This design was run with a modified .lib file in place of the original IHP SG13G2 PDK's. Gate delays, capacitances and power were changed (see the excerpt below), so these are not the results of the original IHP SG13G2. The PDK's .lef, .gds and wire RC files are unchanged.

`src/rtl/dual_cpu_bus_arbiter.sv`:
```
// Round-robin request/grant arbiter sharing one system bus between two rv32i cores.
// Optional transfer timeout enabled by defining ARB_TIMEOUT_EN.
module dual_cpu_bus_arbiter #(
    parameter int unsigned TIMEOUT = 255
) (
    input  logic        clk,
    input  logic        rst,
    input  logic        m0_req,
    input  logic [31:0] m0_addr,
    input  logic [31:0] m0_wdata,
    input  logic        m0_we,
    input  logic [3:0]  m0_be,
    output logic [31:0] m0_rdata,
    output logic        m0_ready,
    output logic        m0_err,
    input  logic        m1_req,
    input  logic [31:0] m1_addr,
    input  logic [31:0] m1_wdata,
    input  logic        m1_we,
    input  logic [3:0]  m1_be,
    output logic [31:0] m1_rdata,
    output logic        m1_ready,
    output logic        m1_err,
    input  logic        halt,
    output logic        s_valid,
    output logic [31:0] s_addr,
    output logic [31:0] s_wdata,
    output logic        s_we,
    output logic [3:0]  s_be,
    input  logic [31:0] s_rdata,
    input  logic        s_ready,
    output logic        grant_id,
    output logic        busy
);

    if (TIMEOUT < 1 || TIMEOUT > 65535) begin : g_timeout_range
        $error("TIMEOUT must be in 1..65535");
    end

    typedef enum logic [1:0] {IDLE, XFER, RESP} state_e;

    state_e      state_q, state_d;
    logic        last_grant_q, last_grant_d;
    logic        grant_id_q, grant_id_d;
    logic        s_valid_q, s_valid_d;
    logic [31:0] s_addr_q, s_addr_d;
    logic [31:0] s_wdata_q, s_wdata_d;
    logic        s_we_q, s_we_d;
    logic [3:0]  s_be_q, s_be_d;
    logic [31:0] m0_rdata_q, m0_rdata_d;
    logic [31:0] m1_rdata_q, m1_rdata_d;
    logic        m0_ready_q, m0_ready_d;
    logic        m1_ready_q, m1_ready_d;
    logic        busy_q, busy_d;
    logic        win;
`ifdef ARB_TIMEOUT_EN
    logic        m0_err_q, m0_err_d;
    logic        m1_err_q, m1_err_d;
    logic [15:0] cnt_q, cnt_d;
`endif

    // On contention the core that did not win last time gets the bus.
    assign win = (m0_req && m1_req) ? ~last_grant_q : m1_req;

    always_comb begin
        state_d      = state_q;
        last_grant_d = last_grant_q;
        grant_id_d   = grant_id_q;
        s_valid_d    = s_valid_q;
        s_addr_d     = s_addr_q;
        s_wdata_d    = s_wdata_q;
        s_we_d       = s_we_q;
        s_be_d       = s_be_q;
        m0_rdata_d   = m0_rdata_q;
        m1_rdata_d   = m1_rdata_q;
        m0_ready_d   = 1'b0;
        m1_ready_d   = 1'b0;
`ifdef ARB_TIMEOUT_EN
        m0_err_d     = 1'b0;
        m1_err_d     = 1'b0;
        cnt_d        = cnt_q;
`endif
        case (state_q)
            IDLE: begin
                if (!halt && (m0_req || m1_req)) begin
                    state_d      = XFER;
                    last_grant_d = win;
                    grant_id_d   = win;
                    s_valid_d    = 1'b1;
                    s_addr_d     = win ? m1_addr  : m0_addr;
                    s_wdata_d    = win ? m1_wdata : m0_wdata;
                    s_we_d       = win ? m1_we    : m0_we;
                    s_be_d       = win ? m1_be    : m0_be;
`ifdef ARB_TIMEOUT_EN
                    cnt_d        = '0;
`endif
                end
            end
            XFER: begin
                if (s_ready) begin
                    state_d   = RESP;
                    s_valid_d = 1'b0;
                    if (grant_id_q) begin
                        m1_ready_d = 1'b1;
                        if (!s_we_q) m1_rdata_d = s_rdata;
                    end else begin
                        m0_ready_d = 1'b1;
                        if (!s_we_q) m0_rdata_d = s_rdata;
                    end
                end
`ifdef ARB_TIMEOUT_EN
                // Abort on the cycle the count would reach TIMEOUT; s_ready above takes priority.
                else if (({1'b0, cnt_q} + 17'd1) == 17'(TIMEOUT)) begin
                    state_d   = RESP;
                    s_valid_d = 1'b0;
                    if (grant_id_q) begin
                        m1_ready_d = 1'b1;
                        m1_err_d   = 1'b1;
                        m1_rdata_d = '0;
                    end else begin
                        m0_ready_d = 1'b1;
                        m0_err_d   = 1'b1;
                        m0_rdata_d = '0;
                    end
                end else begin
                    cnt_d = cnt_q + 16'd1;
                end
`endif
            end
            RESP:    state_d = IDLE;
            default: state_d = IDLE;
        endcase
        busy_d = (state_d != IDLE);
    end

    always_ff @(posedge clk or posedge rst) begin
        if (rst) begin
            state_q      <= IDLE;
            last_grant_q <= 1'b1;
            grant_id_q   <= 1'b0;
            s_valid_q    <= 1'b0;
            s_addr_q     <= '0;
            s_wdata_q    <= '0;
            s_we_q       <= 1'b0;
            s_be_q       <= '0;
            m0_rdata_q   <= '0;
            m1_rdata_q   <= '0;
            m0_ready_q   <= 1'b0;
            m1_ready_q   <= 1'b0;
            busy_q       <= 1'b0;
        end else begin
            state_q      <= state_d;
            last_grant_q <= last_grant_d;
            grant_id_q   <= grant_id_d;
            s_valid_q    <= s_valid_d;
            s_addr_q     <= s_addr_d;
            s_wdata_q    <= s_wdata_d;
            s_we_q       <= s_we_d;
            s_be_q       <= s_be_d;
            m0_rdata_q   <= m0_rdata_d;
            m1_rdata_q   <= m1_rdata_d;
            m0_ready_q   <= m0_ready_d;
            m1_ready_q   <= m1_ready_d;
            busy_q       <= busy_d;
        end
    end

`ifdef ARB_TIMEOUT_EN
    always_ff @(posedge clk or posedge rst) begin
        if (rst) begin
            m0_err_q <= 1'b0;
            m1_err_q <= 1'b0;
            cnt_q    <= '0;
        end else begin
            m0_err_q <= m0_err_d;
            m1_err_q <= m1_err_d;
            cnt_q    <= cnt_d;
        end
    end
    assign m0_err = m0_err_q;
    assign m1_err = m1_err_q;
`else
    assign m0_err = 1'b0;
    assign m1_err = 1'b0;
`endif

    assign m0_rdata = m0_rdata_q;
    assign m1_rdata = m1_rdata_q;
    assign m0_ready = m0_ready_q;
    assign m1_ready = m1_ready_q;
    assign s_valid  = s_valid_q;
    assign s_addr   = s_addr_q;
    assign s_wdata  = s_wdata_q;
    assign s_we     = s_we_q;
    assign s_be     = s_be_q;
    assign grant_id = grant_id_q;
    assign busy     = busy_q;

endmodule

```
`config.mk`:
```
export PLATFORM = ihp-sg13g2
export DESIGN_NAME = dual_cpu_bus_arbiter
export DESIGN_NICKNAME = d
export VERILOG_FILES = /design/src/rtl/dual_cpu_bus_arbiter.sv
export SDC_FILE = /design/constraint.sdc
export NUM_CORES = 1
export LEC_CHECK = 0
export BUFFER_PORTS_ARGS = -buffer_cell sg13g2_buf_2
export CORE_MARGIN = 20
export CORE_UTILIZATION = 40
export DETAILED_ROUTE_END_ITERATION = 12
export GPL_ROUTABILITY_DRIVEN = 0
export HOLD_SLACK_MARGIN = 0.03
export LIB_FILES = /design/modified/sg13g2_stdcell_typ_1p20V_25C.lib
export PLACE_DENSITY = 0.8
export SLEW_MARGIN = 20
export SYNTH_ARGS = -nofsm -noshare
export SYNTH_HDL_FRONTEND = slang
export SYNTH_SLANG_ARGS = --single-unit
```
`constraint.sdc`:
```
create_clock -name clk -period 3 [get_ports clk]
set_input_delay 0.45 -clock clk [delete_from_list [all_inputs] [get_ports clk]]
set_output_delay 0.45 -clock clk [all_outputs]
set_load 0.1 [all_outputs]
```
`ihp-sg13g2_excerpts/config.mk`:
```
# Some lines of ihp-sg13g2/config.mk
# The design's config.mk overrides what is set with ?=.
export DONT_USE_CELLS += \
sg13g2_lgcp_1 \
sg13g2_sighold \
sg13g2_slgcp_1 \
sg13g2_dfrbp_2
export MIN_ROUTING_LAYER    ?= Metal2
export MAX_ROUTING_LAYER    ?= Metal5
```
`ihp-sg13g2_excerpts/tech.lef`:
```
# Some lines of ihp-sg13g2/lef/sg13g2_tech.lef
LAYER Metal2
  TYPE ROUTING ;
  DIRECTION VERTICAL ;
  PITCH 0.48 ;
  WIDTH 0.20 ;
END Metal2
LAYER Metal3
  TYPE ROUTING ;
  DIRECTION HORIZONTAL ;
  PITCH 0.42 ;
  WIDTH 0.20 ;
END Metal3
LAYER Metal4
  TYPE ROUTING ;
  DIRECTION VERTICAL ;
  PITCH 0.48 ;
  WIDTH 0.20 ;
END Metal4
LAYER Metal5
  TYPE ROUTING ;
  DIRECTION HORIZONTAL ;
  PITCH 0.42 ;
  WIDTH 0.20 ;
END Metal5
# Some lines of ihp-sg13g2/lef/sg13g2_stdcell.lef
SITE CoreSite
  CLASS CORE ;
  SIZE 0.48 BY 3.78 ;
END CoreSite
```
`ihp-sg13g2_excerpts/setRC.tcl`:
```
# Some lines of ihp-sg13g2/setRC.tcl
# kohm/um and pF/um, for estimates until the routed wires are extracted.
set_layer_rc -layer Metal2 -resistance 2.53519E-03 -capacitance 1.69121E-04
set_layer_rc -layer Metal3 -resistance 1.54329E-03 -capacitance 1.82832E-04
set_layer_rc -layer Metal4 -resistance 6.31424E-04 -capacitance 1.66454E-04
set_layer_rc -layer Metal5 -resistance 6.84051E-04 -capacitance 8.57431E-05
set_wire_rc -signal -resistance 2.07259E-03 -capacitance 1.73072E-04
set_wire_rc -clock -resistance 2.48603E-03 -capacitance 1.44812E-04
```
`ihp-sg13g2_excerpts/modified/cells.lib`:
```
/* Modified .lib (not the original IHP SG13G2 values) */
/* Excerpt of the modified library that the flow read. Cells: for some kinds of gate, the type with
   the most instances after synthesis of run 1. It also covers part of the worst setup path after
   layout of run 1. Some of that path's arcs have their delay table, with only the index points near
   the path's slews and loads. The other tables are samples, cut to their first index points. Other
   cells, attributes and tables are omitted. */
/* /design/modified/sg13g2_stdcell_typ_1p20V_25C.lib (modified) */
library (sg13g2_stdcell_typ_1p20V_25C) {
  delay_model : table_lookup;
  capacitive_load_unit (1,pf);
  leakage_power_unit : "1pW";
  time_unit : "1ns";
  voltage_unit : "1V";
  nom_voltage : 1.2;
  power_lut_template (POWER_7x7ds1) {
    variable_1 : input_transition_time;
    variable_2 : total_output_net_capacitance;
  }
  lu_table_template (TIMING_DELAY_7x7ds1) {
    variable_1 : input_net_transition;
    variable_2 : total_output_net_capacitance;
  }
  power_lut_template (passive_POWER_7x1ds1) {
    variable_1 : input_transition_time;
  }
  cell (sg13g2_a22oi_1) {
    area : 10.8486;
    cell_leakage_power : 47.2141;
    pin (Y) {
      direction : "output";
      function : "!((A1*A2)+(B1*B2))";
      timing () {
        related_pin : "A1";
        timing_sense : negative_unate;
        timing_type : combinational;
        cell_rise (TIMING_DELAY_7x7ds1) {
          index_1 ("0.0186, 0.0966");
          index_2 ("0.001, 0.0234");
          values ( \
            "0.0621866, 0.213382", \
            "0.0943322, 0.251684" \
          );
        }
      }
    }
    pin (A1) {
      direction : "input";
      capacitance : 0.00322775;
    }
    pin (A2) {
      direction : "input";
      capacitance : 0.00321952;
    }
    pin (B1) {
      direction : "input";
      capacitance : 0.00315938;
    }
    pin (B2) {
      direction : "input";
      capacitance : 0.00313601;
    }
  }
  cell (sg13g2_and2_1) {
    area : 9.072;
    cell_leakage_power : 100.455;
    pin (X) {
      direction : "output";
      function : "(A*B)";
      timing () {
        related_pin : "A";
        timing_sense : positive_unate;
        timing_type : combinational;
        cell_rise (TIMING_DELAY_7x7ds1) {
          index_1 ("0.0186, 0.0966, 0.174");
          index_2 ("0.001, 0.0234, 0.039");
          values ( \
            "0.053701, 0.109416, 0.144816", \
            "0.0797746, 0.136278, 0.171616", \
            "0.0968849, 0.154058, 0.189579" \
          );
        }
      }
    }
    pin (A) {
      direction : "input";
      capacitance : 0.00221203;
    }
    pin (B) {
      direction : "input";
      capacitance : 0.00220642;
    }
  }
  cell (sg13g2_buf_1) {
    area : 7.2576;
    cell_leakage_power : 66.1902;
    pin (X) {
      direction : "output";
      function : "A";
      timing () {
        related_pin : "A";
        timing_sense : positive_unate;
        timing_type : combinational;
        cell_rise (TIMING_DELAY_7x7ds1) {
          index_1 ("0.0186, 0.0966, 0.174");
          index_2 ("0.0234, 0.039, 0.0648");
          values ( \
            "0.0876394, 0.120757, 0.175422", \
            "0.113413, 0.146585, 0.201164", \
            "0.129792, 0.162901, 0.217572" \
          );
        }
      }
    }
    pin (A) {
      direction : "input";
      capacitance : 0.0026708;
    }
  }
  cell (sg13g2_buf_2) {
    area : 9.072;
    pin (X) {
      direction : "output";
      function : "A";
      timing () {
        related_pin : "A";
        timing_sense : positive_unate;
        timing_type : combinational;
        cell_rise (TIMING_DELAY_7x7ds1) {
          index_1 ("0.0186, 0.0966");
          index_2 ("0.001, 0.0468");
          values ( \
            "0.0426119, 0.0959135", \
            "0.0710664, 0.125189" \
          );
        }
      }
    }
    pin (A) {
      direction : "input";
      capacitance : 0.00309073;
    }
  }
  cell (sg13g2_dfrbpq_1) {
    area : 48.9888;
    cell_leakage_power : 311.415;
    pin (Q) {
      direction : "output";
      function : "IQ";
      timing () {
        related_pin : "CLK";
        timing_sense : non_unate;
        timing_type : rising_edge;
        cell_rise (TIMING_DELAY_7x7ds1) {
          index_1 ("0.0186, 0.0966");
          index_2 ("0.001, 0.0234");
          values ( \
            "0.12505, 0.177245", \
            "0.155106, 0.207762" \
          );
        }
      }
    }
    pin (CLK) {
      direction : "input";
      capacitance : 0.00268659;
      internal_power () {
        rise_power (passive_POWER_7x1ds1) {
          index_1 ("0.0186, 0.0966");
          values ( \
            "0.0146922, 0.0141785" \
          );
        }
      }
    }
    pin (D) {
      direction : "input";
      capacitance : 0.00137703;
    }
    pin (RESET_B) {
      direction : "input";
      capacitance : 0.00493406;
    }
    ff (IQ,IQN) {
      clear : "RESET_B'";
      clocked_on : "CLK";
      next_state : "D";
    }
  }
  cell (sg13g2_inv_1) {
    area : 5.4432;
    cell_leakage_power : 22.0511;
    pin (Y) {
      direction : "output";
      function : "!(A)";
      timing () {
        related_pin : "A";
        timing_sense : negative_unate;
        timing_type : combinational;
        cell_rise (TIMING_DELAY_7x7ds1) {
          index_1 ("0.0186, 0.0966");
          index_2 ("0.001, 0.0234");
          values ( \
            "0.0222099, 0.0916887", \
            "0.0430201, 0.137569" \
          );
        }
      }
    }
    pin (A) {
      direction : "input";
      capacitance : 0.00255203;
    }
  }
  cell (sg13g2_mux2_1) {
    area : 18.144;
    cell_leakage_power : 86.2186;
    pin (X) {
      direction : "output";
      function : "(!S*A0)+(S*A1)";
      timing () {
        related_pin : "A0";
        timing_sense : positive_unate;
        timing_type : combinational;
        cell_rise (TIMING_DELAY_7x7ds1) {
          index_1 ("0.0186, 0.0966, 0.174");
          index_2 ("0.001, 0.0234, 0.039");
          values ( \
            "0.0832059, 0.157582, 0.204333", \
            "0.120608, 0.195335, 0.242187", \
            "0.14606, 0.221728, 0.26873" \
          );
        }
      }
      internal_power () {
        related_pin : "S";
        rise_power (POWER_7x7ds1) {
          index_1 ("0.0186, 0.0966, 0.174");
          index_2 ("0.001, 0.0234");
          values ( \
            "0.0126167, 0.0131457", \
            "0.0124897, 0.012992", \
            "0.0124464, 0.0128502" \
          );
        }
      }
    }
    pin (A0) {
      direction : "input";
      capacitance : 0.00322544;
    }
    pin (A1) {
      direction : "input";
      capacitance : 0.00334615;
    }
    pin (S) {
      direction : "input";
      capacitance : 0.00585836;
    }
  }
  cell (sg13g2_nand3_1) {
    area : 9.072;
    pin (Y) {
      direction : "output";
      function : "!(A*B*C)";
      timing () {
        related_pin : "C";
        timing_sense : negative_unate;
        timing_type : combinational;
        cell_rise (TIMING_DELAY_7x7ds1) {
          index_1 ("0.0186, 0.0966");
          index_2 ("0.001, 0.0234, 0.039");
          values ( \
            "0.0276202, 0.0843868, 0.122708", \
            "0.0543432, 0.122841, 0.16196" \
          );
        }
      }
    }
    pin (A) {
      direction : "input";
      capacitance : 0.002563;
    }
    pin (B) {
      direction : "input";
      capacitance : 0.00267845;
    }
    pin (C) {
      direction : "input";
      capacitance : 0.00265146;
    }
  }
  cell (sg13g2_nand4_1) {
    area : 10.8864;
    cell_leakage_power : 39.3759;
    pin (Y) {
      direction : "output";
      function : "!(A*B*C*D)";
      timing () {
        related_pin : "A";
        timing_sense : negative_unate;
        timing_type : combinational;
        cell_fall (TIMING_DELAY_7x7ds1) {
          index_1 ("0.0966, 0.174, 0.3294");
          index_2 ("0.001, 0.0234, 0.039");
          values ( \
            "0.0732897, 0.237161, 0.345369", \
            "0.0894986, 0.266416, 0.375305", \
            "0.112697, 0.319285, 0.433592" \
          );
        }
      }
      internal_power () {
        related_pin : "D";
        rise_power (POWER_7x7ds1) {
          index_1 ("0.0186, 0.0966");
          index_2 ("0.001, 0.0234");
          values ( \
            "0.00297996, 0.00293209", \
            "0.0027218, 0.00282587" \
          );
        }
      }
    }
    pin (A) {
      direction : "input";
      capacitance : 0.00255522;
    }
    pin (B) {
      direction : "input";
      capacitance : 0.0026792;
    }
    pin (C) {
      direction : "input";
      capacitance : 0.00269587;
    }
    pin (D) {
      direction : "input";
      capacitance : 0.00266941;
    }
  }
  cell (sg13g2_nor2_1) {
    area : 7.2576;
    cell_leakage_power : 32.3402;
    pin (Y) {
      direction : "output";
      function : "!(A+B)";
      timing () {
        related_pin : "A";
        timing_sense : negative_unate;
        timing_type : combinational;
        cell_rise (TIMING_DELAY_7x7ds1) {
          index_1 ("0.0186, 0.0966");
          index_2 ("0.001, 0.0234, 0.039");
          values ( \
            "0.0335583, 0.138334, 0.210157", \
            "0.0524885, 0.163232, 0.235297" \
          );
        }
      }
    }
    pin (A) {
      direction : "input";
      capacitance : 0.00316231;
    }
    pin (B) {
      direction : "input";
      capacitance : 0.00303582;
    }
  }
  cell (sg13g2_o21ai_1) {
    area : 9.072;
    cell_leakage_power : 60.7872;
    pin (Y) {
      direction : "output";
      function : "!((A1+A2)*B1)";
      timing () {
        related_pin : "A1";
        timing_sense : negative_unate;
        timing_type : combinational;
        cell_rise (TIMING_DELAY_7x7ds1) {
          index_1 ("0.0186, 0.0966, 0.174");
          index_2 ("0.001, 0.0234, 0.039");
          values ( \
            "0.0588205, 0.196792, 0.291266", \
            "0.0839065, 0.225308, 0.320031", \
            "0.100218, 0.249713, 0.344783" \
          );
        }
      }
    }
    pin (A1) {
      direction : "input";
      capacitance : 0.00296696;
    }
    pin (A2) {
      direction : "input";
      capacitance : 0.00293973;
    }
    pin (B1) {
      direction : "input";
      capacitance : 0.00282447;
    }
  }
  cell (sg13g2_or3_2) {
    area : 14.5152;
    cell_leakage_power : 59.6347;
    pin (X) {
      direction : "output";
      function : "(A+B+C)";
      timing () {
        related_pin : "A";
        timing_sense : positive_unate;
        timing_type : combinational;
        cell_rise (TIMING_DELAY_7x7ds1) {
          index_1 ("0.0186, 0.0966, 0.174");
          index_2 ("0.001, 0.0468");
          values ( \
            "0.0603196, 0.119982", \
            "0.0957785, 0.156013", \
            "0.121183, 0.183061" \
          );
        }
      }
    }
    pin (A) {
      direction : "input";
      capacitance : 0.00235298;
    }
    pin (B) {
      direction : "input";
      capacitance : 0.0022946;
    }
    pin (C) {
      direction : "input";
      capacitance : 0.00218101;
    }
  }
  cell (sg13g2_tielo) {
    area : 7.2576;
    cell_leakage_power : 19.6683;
    pin (L_LO) {
      direction : "output";
      function : "0";
    }
  }
}
```
Results with the modified .lib:
# Word level (Yosys, flattened, before mapping)

Cells that the tools add are included.

Register bits: 141
Bits of input ports: 176
Output and inout port bits: 140
Logic and storage cells: 47

Eq/ne operators: 3
Multiplexer cells: 17
Bitwise gates (word level): 3
Reduce and logical (&&, ||, !) cells: 11

Operator list:

| operator                                                        | count |
|---|---|
| 32-bit 2-to-1 mux                                               | 2 |
| 1-bit 2-to-1 mux                                                | 10 |
| 4-bit AND reduction                                             | 2 |
| 2-bit 2-to-1 mux                                                | 2 |
| 4-bit 2-to-1 mux                                                | 1 |
| 2-bit != test, second input constant                            | 2 |
| 2-bit one-hot mux with 2 select lines                           | 1 |
| 2-bit nonzero test                                              | 2 |
| 1-bit NOT                                                       | 3 |
| 3-bit AND reduction                                             | 1 |
| 2-bit by 1-bit == test with 1-bit output, second input constant | 1 |
| 1-bit logical AND                                               | 2 |
| 2-bit logical NOT                                               | 1 |
| 1-bit one-hot mux with 2 select lines                           | 1 |
| 2-bit AND reduction                                             | 1 |
| 1-bit logical NOT                                               | 1 |
| 1-bit logical OR                                                | 1 |

# Depth between registers and ports, before layout

Gate-level depths: netlist of run 1.

Depth after elaboration: 5
Mapped depth: 7
Gate-level depth less buffers: 3

# Worst setup path before layout of run 1

No wires, ideal clock.

Path kind: input to register
Start point: in s_ready
End point: reg m0_rdata_q[0] (netlist: m0_rdata[0])
Setup time: 101 ps
Data arrival time: 963 ps
Required time: 2899 ps
Setup slack: 1936 ps
Stages on the path: 6
Path buffers: 3
Cells stage by stage: nand3b_1 > buf_4 > nor3_2 > buf_8 > buf_16 > mux2_1

Cells in the longest elaborated chain, start to end: 1

RTL lines:

| what                          | RTL line | text |
|---|---|---|
| start: declaration            | 31       | `input logic s_ready,` |
| 4-bit AND reduction (no line) | n/a      |  |
| end signal: assignment        | 160      | `m0_rdata_q <= m0_rdata_d;` |
| end: declaration              | 50       | `logic [31:0] m0_rdata_q, m0_rdata_d;` |

Every way passes these cells.
A chain may end at the register's enable or synchronous reset.

# Worst setup path after layout of run 1

Start point: in m0_req
End point: reg s_wdata_q[6] (netlist: s_wdata[6])

Cells in the longest elaborated chain, start to end: 3
Elaborated cells between the ends (all ways): 6
Classes of those cells: mux (2); reduce/logical (4)

RTL lines:

| what                                                     | RTL line | text |
|---|---|---|
| start: declaration                                       | 8        | `input logic m0_req,` |
| 1-bit logical AND or 1-bit logical OR (tied branches)    | 63, 85   |  |
| 1-bit 2-to-1 mux or 1-bit logical AND (tied branches)    | 63, 85   |  |
| 32-bit 2-to-1 mux or 2-bit AND reduction (tied branches) | n/a      |  |
| end signal: assignment                                   | 157      | `s_wdata_q <= s_wdata_d;` |
| end: declaration                                         | 47       | `logic [31:0] s_wdata_q, s_wdata_d;` |

Parallel ways exist; a longest one is shown, timed or not.

# The excerpt's cells in the synthesized netlist of run 1

Cells by type:

| cell type        | count | total area (um2) |
|---|---|---|
| dfrbpq_1         | 141   | 6907.4 |
| nand4_1          | 138   | 1502.3 |
| o21ai_1          | 70    | 635.0 |
| nand3_1          | 69    | 626.0 |
| mux2_1           | 62    | 1124.9 |
| buf_1            | 38    | 275.8 |
| buf_2            | 20    | 181.4 |
| inv_1            | 6     | 32.7 |
| nor2_1           | 4     | 29.0 |
| and2_1           | 3     | 27.2 |
| a22oi_1          | 2     | 21.7 |
| or3_2            | 1     | 14.5 |
| tielo            | 1     | 7.3 |
| other types (11) | 29    | 620.5 |
| all cells        | 584   | 12005.8 |

# Slew, load and delay along the final worst setup path of run 1

Extracted parasitics: loads include the wires, and delays are computed at the effective capacitance, not at the whole load.

Path kind: input to register
Arrival at the input port: 0.4500 ns

Arc by arc:

| cell type | arc  | edges      | wire delay to the input (ns) | slew at the input (ns) | fanout | load capacitance (pF) | cell delay (ns) |
|---|---|---|---|---|---|---|---|
| buf_2     | A->X | rise->rise | 0.0001                       | 0.0001                 | 3      | 0.0134                | 0.0501 |
| buf_1     | A->X | rise->rise | 0.0001                       | 0.0281                 | 8      | 0.0371                | 0.1197 |
| buf_1     | A->X | rise->rise | 0.0002                       | 0.1190                 | 8      | 0.0335                | 0.1392 |
| buf_1     | A->X | rise->rise | 0.0010                       | 0.1084                 | 8      | 0.0350                | 0.1400 |
| buf_1     | A->X | rise->rise | 0.0012                       | 0.1130                 | 6      | 0.0256                | 0.1214 |
| buf_1     | A->X | rise->rise | 0.0003                       | 0.0841                 | 6      | 0.0247                | 0.1118 |
| buf_1     | A->X | rise->rise | 0.0005                       | 0.0814                 | 8      | 0.0321                | 0.1265 |
| buf_1     | A->X | rise->rise | 0.0005                       | 0.1037                 | 8      | 0.0314                | 0.1317 |
| nand4_1   | A->Y | rise->fall | 0.0005                       | 0.1020                 | 1      | 0.0042                | 0.0978 |
| nand3_1   | C->Y | fall->rise | 0.0000                       | 0.0818                 | 1      | 0.0027                | 0.0544 |

Data arrival time: 1.5472 ns
Required time: 3.1890 ns
Setup slack: 1.6418 ns

Results with the modified .lib:
==> impl_metrics.tcl, run 1 <==
set metrics [dict create \
    drtPass1Iterations 4 \
    place_hpwl_um 26900 \
    crit_path_end "s_wdata[6]" \
    rsz0062_at_grt "no" \
    via_per_inst 6.26 \
    failed_checks "fanout limit" \
    num_rows 45 \
    fmax_mhz 736 \
    ys_warn_count 1 \
    cts.clk_slew.worst_paths_ps 20 \
    total_power_mw 14.3 \
    leakagePower_nw 375 \
    cp_max_fo 8 \
    rrSetupSlack_ps 1660 \
    ctsHtreeMaxLevel 5 \
    synth.area.mux_share 0.0970 \
    routed_wl_um 33300 \
    finalCritPeriodShare 0.453 \
    max-vdd-ir-drop_mv 8.63 \
    setup_viol_count_final 0 \
    fin_nets 1167 \
    synth_xor_area_frac 0 \
    syn_avg_cell_area_sq_um 20.6 \
    synth_compound_area_frac 0.0555 \
    clock_sinks 141 \
    fin_tns_setup_ps 0 \
    layout-drive-gt1-share 0.368 \
    r2r_start "state_q[1]" \
    max_cap_violations 0 \
    yosysTopAreaCellShare 0.575 \
    fillers 1543 \
    ctsRootBufferMaster "buf_8" \
    postLayoutCoreUtil 0.557 \
    ant_nets 0 \
    yosysTopAreaCell "dfrbpq_1" \
    multi_input_area_sq_mm 0.00413 \
    fin_skew_ps 5.78 \
    slew_headroom 0.890 \
    post-route-drc-count 0 \
    crit_path_start "m0_req" \
    start_kind "primary input" \
    power_density_mw_per_mm2 875 \
    core_sq_mm 0.0294 \
    finalNonFillerCells 1002 \
    arrival_ps 1550 \
    num_io_pins 316 \
    period_needed_ps 1360 \
    die_h_um 213 \
    n_antenna_cell 0 \
    worst_hold_slack_ps 246 \
    crit_type "primary input to register" \
    antenna_found_initial 0 \
    syn-cell-area_sq_mm 0.0120 \
    yosysSeqAreaShare 0.575 \
    synth_area_leaders "dfrbpq_1 (58%), nand4_1 (13%), mux2_1 (9.4%), o21ai_1 (5.3%), nand3_1 (5.2%)" \
    num_vias 6268 \
    synthSimpleGateAreaFrac 0.192 \
    dp.cells 940 \
    synthToLayoutAreaGrowth_pct 36.4 \
    cts_setup_buffers 0 \
    synth_comb_area_leader "simple AND/OR/NAND/NOR gates" \
    ys_types 24 \
    start_util 0.408 \
    grt_pass1_vias 6537 \
    ctsHoldBuffers 0 \
    tightest_slew_ps 276 \
    cts_resized 0 \
    tap-cell-count 0 \
    outcome "finished with violations" \
    die-width_um 213 \
    dieArea_sq_mm 0.0455 \
    seqCellArea_sq_mm 0.00691 \
    rr_endpoint "m0_rdata[15]" \
    wire_per_inst_um 33.3 \
    end_kind "register" \
    grt_pass1_wl_um 49300 \
    hold_viol 0 \
    worst-endpoint-required_ps 3190 \
    final_max_slew_viol_count 0 \
    ys_seq_elements 141 \
    initialDrtViolationCount 394 \
    syn_inst 584 \
    cts_buffer_depth 3 \
    grt_overflow 0 \
    cts_tree "built" \
    grt_usage 0.0962 \
    r2r_cells 5 \
    grt_max_degree 17 \
    min_path_type "register to register" \
    cts_buffers 49 \
    clock_latency_ps 290 \
    io_buffer_count 313 \
    fanout_violations 1 \
]
[worst min-delay path by stage]
stage / start / end / slack, ps / cells after the start
finish: s_addr[11] / s_addr[11] / 250 / 2
floorplan: state_q[1] / busy / 220 / 1
global placement: s_be[2] / s_be[2] / 240 / 2
CTS: s_addr[11] / s_addr[11] / 250 / 2
detailed placement: s_addr[11] / s_addr[11] / 240 / 2
global route: s_addr[13] / s_addr[13] / 260 / 2
[synth_stat cells]
cell type and count:
nand2b_1 1, buf_16 6, buf_1 38, nand4_1 138, buf_2 20, mux2_1 62, nor2_1 4, o21ai_1 70
tielo 1, or3_2 1, buf_4 7, inv_1 6, nor3_1 1, nand2_1 2, a22oi_1 2, dfrbpq_1 141
buf_8 4, mux2_2 2, or2_1 1, nor3_2 3, a21oi_1 1, nand3b_1 1, nand3_1 69, and2_1 3
[placed cells by master, fill, tap and decap left out, drive strengths merged]
master  Yosys  final
or3         1      1
nor2        4      4
a22oi       2      2
nor3        4      4
nand2b      1      1
or2         1      1
buf        75    492
nand2       2      2
nand4     138    138
a21oi       1      1
mux2       64     64
dfrbpq    141    141
inv         6      6
nand3      69     69
and2        3      3
nand3b      1      1
o21ai      70     70
tielo       1      2
[critical path, cell delays in order]
cell and delay [ps]:
buf_2 50, buf_1 120, buf_1 140, buf_1 140, buf_1 120, buf_1 110, buf_1 130, buf_1 130
nand4_1 100, nand3_1 50
[per-stage QoR]
step | area [sq um] | setup WS (ps)
finish | 16400 | 1640
CTS | 16400 | 1610
global route | 16400 | 1490
detailed placement | 14800 | 1300
floorplan | 12000 | 1140
global placement | 14800 | 1340
[metal layers]
layer / wire length, um / up-vias / share of wire / track usage
Metal5: 1 / - / 0.000030 / 0
Metal1: - / 3159 / - / -
Metal4: 1010 / 2 / 0.030 / 0.00265
Metal3: 16000 / 169 / 0.48 / 0.162
Metal2: 16300 / 2938 / 0.49 / 0.228
[final cells by class]
| cell class | count | area share |
|---|---|---|
| inverters | 6 | 0.00211 |
| tie cells | 2 | 0.000886 |
| multi-input cells | 361 | 0.252 |
| clock buffers | 62 | 0.0976 |
| flip-flops and latches | 141 | 0.422 |
| repair buffers | 430 | 0.225 |
[report_power, final]
group	internal [mW]	switching, mW
Sequential	5.02	0.350
Clock	2.80	0.732
Combinational	1.58	3.85
Total	9.40	4.94
[sequential cells by signal (all words and copies together) (netlist names)]
| name | count |
|---|---|
| s_wdata | 32 |
| state_q | 2 |
| s_addr | 32 |
| s_we | 1 |
| busy | 1 |
| last_grant_q | 1 |
| m1_rdata | 32 |
| m0_ready | 1 |
| grant_id | 1 |
| m1_ready | 1 |
| m0_rdata | 32 |
| s_be | 4 |
| s_valid | 1 |
[logic make-up after synthesis]
logic type | count (synthesis)
DFF | 141
and+or+nand+nor | 224
muxes | 64
AOI/OAI and AO/OA | 73
buffers and inverters | 81
other | 1
Power figures use the tool's default switching activity.
==> run 2, diff against run 1 <==
clock period = 1.1 ns   (was 3 ns; I/O delays follow)
Results with the modified .lib:
==> impl_metrics.tcl, run 2 (synthesis gave the netlist of run 1 again) <==
set metrics [dict create \
    outcome "finished with violations" \
    failed_checks "fanout limit" \
    final_common_cell "buf_2" \
    power_density_mw_per_mm2 2310 \
    seqCellArea_sq_mm 0.00691 \
    initialDrtViolationCount 325 \
    worstHoldStart "m1_wdata[2]" \
    num_rows 45 \
    slowest_stage "dfrbpq_1" \
    post-route-drc-count 0 \
    final_max_slew_viol_count 0 \
    post-place-ws_ps 112 \
    cts.clk_slew.worst_paths_ps 20 \
    ctsRootBufferMaster "buf_8" \
    hold_viol 0 \
    drtPass1Iterations 5 \
    arrival_ps 1160 \
    cp_max_fo 8 \
    grt_usage 0.0998 \
    setup_ws_ps 124 \
    die_h_um 213 \
    dp.cells 980 \
    rsz0062_at_grt "no" \
    fanout_violations 1 \
    critical_path.most_common_cell "buf_1" \
    cts_buffer_depth 3 \
    cp_cell_sequence "nor3_2, buf_8, buf_1, buf_1, buf_1, nand4_1, nand3_1" \
    setup_viol_count_final 0 \
    start_util 0.408 \
    cts_buffers 49 \
    period_needed_ps 976 \
    grt_overflow 0 \
    ctsHtreeMaxLevel 5 \
    dieArea_sq_mm 0.0455 \
    multi_input_area_sq_mm 0.00413 \
    min_path_cells 3 \
    crit_path_start "state_q[0]" \
    layout-drive-gt1-share 0.373 \
    via_per_inst 6.14 \
    rrSetupSlack_ps 120 \
    whs_endpoint "s_wdata[2]" \
    grt_pass1_wl_um 50600 \
    cts_setup_buffers 0 \
    r2r_cells 7 \
    io_buffer_count 313 \
    leakagePower_nw 370 \
    fin_tns_setup_ps 0 \
    wire_per_inst_um 32.9 \
    cp_top_family "buffers and inverters" \
    fin_skew_ps 12.0 \
    start_kind "register" \
    clock_latency_ps 290 \
    num_vias 6521 \
    antenna_found_initial 0 \
    ant_nets 0 \
    critPathMaxStageDelay_ps 170 \
    grt_pass1_vias 6668 \
    routed_wl_um 34900 \
    max_cap_violations 0 \
    crit_buf_inv 4 \
    fin_nets 1227 \
    rr_endpoint "s_addr[28]" \
    crit_type "register to register" \
    end_kind "register" \
    max-vdd-ir-drop_mv 45.0 \
    finalCritPeriodShare 0.887 \
    grt_max_degree 17 \
    synthToLayoutAreaGrowth_pct 42.9 \
    cts_tree "built" \
    tightest_slew_ps 191 \
    core_sq_mm 0.0294 \
    place_hpwl_um 27700 \
    finalNonFillerCells 1062 \
    num_io_pins 316 \
    fmax_mhz 1030 \
    layout_common_cells "buf_2 (330), buf_1 (143), dfrbpq_1 (141)" \
    fillers 1476 \
    tap-cell-count 0 \
    n_antenna_cell 0 \
    clock_sinks 141 \
    worst-endpoint-required_ps 1280 \
    slew_headroom 0.924 \
    min_path_type "primary input to register" \
    r2r_start "state_q[0]" \
    die-width_um 213 \
]
[run 2: cell count changes in the layout (fill, tap and decap cells not counted)]
cell           change
buf_8              +6
inv_4              +1
inv_2              -1
buf_2             +17
dlygate4sd3_1     +20
buf_4              +4
buf_1             +13
[run 2: how the worst max path moves through the flow]
stage | to | slack, ps | cells after the start
floorplan | m1_rdata[0] | 60 | 5
global placement | m0_rdata[16] | 130 | 7
detailed placement | s_addr[22] | 110 | 8
CTS | s_addr[28] | 140 | 7
global route | s_addr[28] | 70 | 7
finish | s_addr[28] | 120 | 7
[run 2: through the flow]
step / area, sq um / util / total power [mW] / hold slack (ps)
after floorplan: 12000 / - / 25.8 / 217
final: 17200 / 0.584 / 39.6 / 44.6
after CTS: 17000 / 0.579 / 39.7 / 30.1
after detailed placement: 15200 / 0.518 / 30.0 / 242
after global placement: 15200 / 0.518 / 29.8 / 230
after global routing: 17200 / 0.584 / 40.7 / 32.3
[run 2: repair_timing]
item                                   4_1_cts  5_1_grt
gates resized for setup                      0        0
endpoints found under the hold margin        8       11
setup endpoints to repair                    0        0
hold buffers                                12        8
[run 2: layout make-up]
| class | instances | area share |
|---|---|---|
| Inverter | 6 | 0.00222 |
| Tie cell | 2 | 0.000846 |
| Clock buffer | 62 | 0.0932 |
| Timing Repair Buffer | 490 | 0.260 |
| Sequential cell | 141 | 0.403 |
| Multi-Input combinational cell | 361 | 0.241 |
[run 2: power by group]
part	switching [mW]	internal (mW)
registers	0.940	13.7
clock network	1.95	7.63
logic	10.7	4.73
[run 2: worst register-to-register path: stages (launching register included)]
cell and delay (ps):
dfrbpq_1 170, nor3_2 100, buf_8 80, buf_1 60, buf_1 120, buf_1 130
nand4_1 150, nand3_1 70
[run 2: metal layers]
| layer | wire length, um | vias to the layer above | GRT usage |
|---|---|---|---|
| Metal4 | 1410 | 4 | 0.00285 |
| Metal3 | 16500 | 224 | 0.166 |
| Metal1 | - | 3273 | - |
| Metal2 | 17000 | 3020 | 0.239 |
| Metal5 | 9 | - | 0 |
==> run 3, diff against run 2 <==
RECOVER_POWER = 50   (was not set)
Results with the modified .lib:
==> impl_metrics.tcl, run 3 (synthesis gave the netlist of run 1 again) <==
set metrics [dict create \
    p_int_mw 25.7 \
    cp_cell_sequence "nor3_2, buf_8, buf_1, buf_1, buf_1, nand4_1, nand3_1" \
    critical_path.most_common_cell "buf_1" \
    tightest_slew_ps 362 \
    rrSetupSlack_ps 120 \
    max_cap_violations 0 \
    synthToLayoutAreaGrowth_pct 41.8 \
    start_kind "register" \
    max-vdd-ir-drop_mv 32.4 \
    crit_path_end "s_addr[28]" \
    cts_buffer_depth 3 \
    switchingPower_mw 13.5 \
    fanout_violations 1 \
    num_vias 6537 \
    fin_skew_ps 12.1 \
    ant_nets 0 \
    grt_pass1_wl_um 50600 \
    grt_usage 0.0998 \
    grt_util_metal2 0.239 \
    cts_setup_buffers 0 \
    clock_sinks 141 \
    placed_area_sq_mm 0.0152 \
    dp.cells 980 \
    finalCritPeriodShare 0.892 \
    total_power_mw 39.2 \
    fin_tns_setup_ps 0 \
    io_buffer_count 313 \
    num_rows 45 \
    final_common_cell "buf_2" \
    grt_pass1_vias 6668 \
    crit_buf_inv 4 \
    n_antenna_cell 0 \
    top_usage_layer "Metal2" \
    die-width_um 213 \
    routed_wl_um 34900 \
    drtPass1Iterations 4 \
    cp_top_family "buffers and inverters" \
    initialDrtViolationCount 310 \
    end_kind "register" \
    power_density_mw_per_mm2 2300 \
    clock_latency_ps 290 \
    r2r_start "state_q[0]" \
    r2r_cells 7 \
    power.share.switching 0.345 \
    min_path_type "primary input to register" \
    metal3_usage 0.166 \
    start_util 0.408 \
    metal4_usage 0.00285 \
    via_per_inst 6.16 \
    failed_checks "fanout limit" \
    rsz0062_at_grt "no" \
    tap-cell-count 0 \
    slew_headroom 0.856 \
    setup_viol_count_final 0 \
    hold_viol 0 \
    dieArea_sq_mm 0.0455 \
    critPathMaxStageDelay_ps 170 \
    worst_hold_slack_ps 44.4 \
    grt_max_degree 17 \
    arrival_ps 1170 \
    cts_tree "built" \
    wire_per_inst_um 32.9 \
    num_io_pins 316 \
    layout_common_cells "buf_2 (265), buf_1 (208), dfrbpq_1 (141)" \
    slowest_stage "dfrbpq_1" \
    post-route-drc-count 0 \
    cts.clk_slew.worst_paths_ps 20 \
    fmax_mhz 1020 \
    period_needed_ps 981 \
    place_hpwl_um 27700 \
    worst-endpoint-required_ps 1280 \
    pwr-share-comb 0.382 \
    p_seq_frac 0.373 \
    ctsHtreeMaxLevel 5 \
    fin_area_sq_mm 0.0170 \
    power_frac_clock 0.245 \
    crit_cells 7 \
    rr_endpoint "s_addr[28]" \
    ctsRootBufferMaster "buf_8" \
    final_max_slew_viol_count 0 \
    leakagePower_nw 368 \
    layout-drive-gt1-share 0.310 \
    cp_max_fo 8 \
    crit_type "register to register" \
    finalNonFillerCells 1062 \
    grt_overflow 0 \
    cts_resized 0 \
    core_sq_mm 0.0294 \
    ctsHoldBuffers 12 \
    cts_buffers 49 \
    fin_nets 1227 \
    outcome "finished with violations" \
    crit_path_start "state_q[0]" \
    die_h_um 213 \
    antenna_found_initial 0 \
]
run 3: changes by cell type in the layout (fill, tap and decap cells not counted):
cell,delta
inv_1,+1
or3_2,-1
or3_1,+1
buf_1,+65
inv_4,-1
buf_2,-65
run 3: final cells by class:
type | instances | area, sq um
clock buffer | 62 | 1600
timing repair buffer | 490 | 4350
sequential | 141 | 6910
tie | 2 | 14.5
inverter | 6 | 32.7
fill | 1515 | 12400
multi-input combinational | 361 | 4130
run 3: worst min-delay path by stage:
stage               slack, ps         from  cells after the start      endpoint
floorplan                 220   state_q[1]                      1          busy
global placement          230   state_q[1]                      1    state_q[0]
detailed placement        240  s_wdata[14]                      2   s_wdata[14]
CTS                        30  m1_wdata[6]                      3    s_wdata[6]
global route               30  s_rdata[16]                      2  m1_rdata[16]
finish                     40  m1_wdata[2]                      3    s_wdata[2]
run 3: stage by stage:
step                worst slack, ps  utilization
global placement                131        0.518
CTS                             136        0.579
floorplan                      64.1            -
global route                   68.5        0.579
detailed placement              112        0.518
finish                          119        0.579
run 3: layer usage:
metal	vias up	wire [um]	part of all wire
Metal2	3026	16900	0.48
Metal3	236	16500	0.47
Metal4	4	1460	0.042
Metal1	3271	-	-
Metal5	-	72	0.0021
run 3: power by group through the flow:
| stage | Sequential (mW) | Clock (mW) | Combinational, mW |
|---|---|---|---|
| 2_1_floorplan | 22.5 | 0 | 3.27 |
| 3_3_place_gp | 14.6 | 0 | 15.2 |
| 3_5_place_dp | 14.7 | 0 | 15.3 |
| 4_1_cts | 14.7 | 9.65 | 15.4 |
| 5_1_grt | 14.8 | 9.91 | 15.5 |
| 6_report | 14.6 | 9.59 | 15.0 |
run 3: tightest hold or removal path, stage by stage:
cell and delay (ps):
buf_2 40, nand4_1 30, nand3_1 50
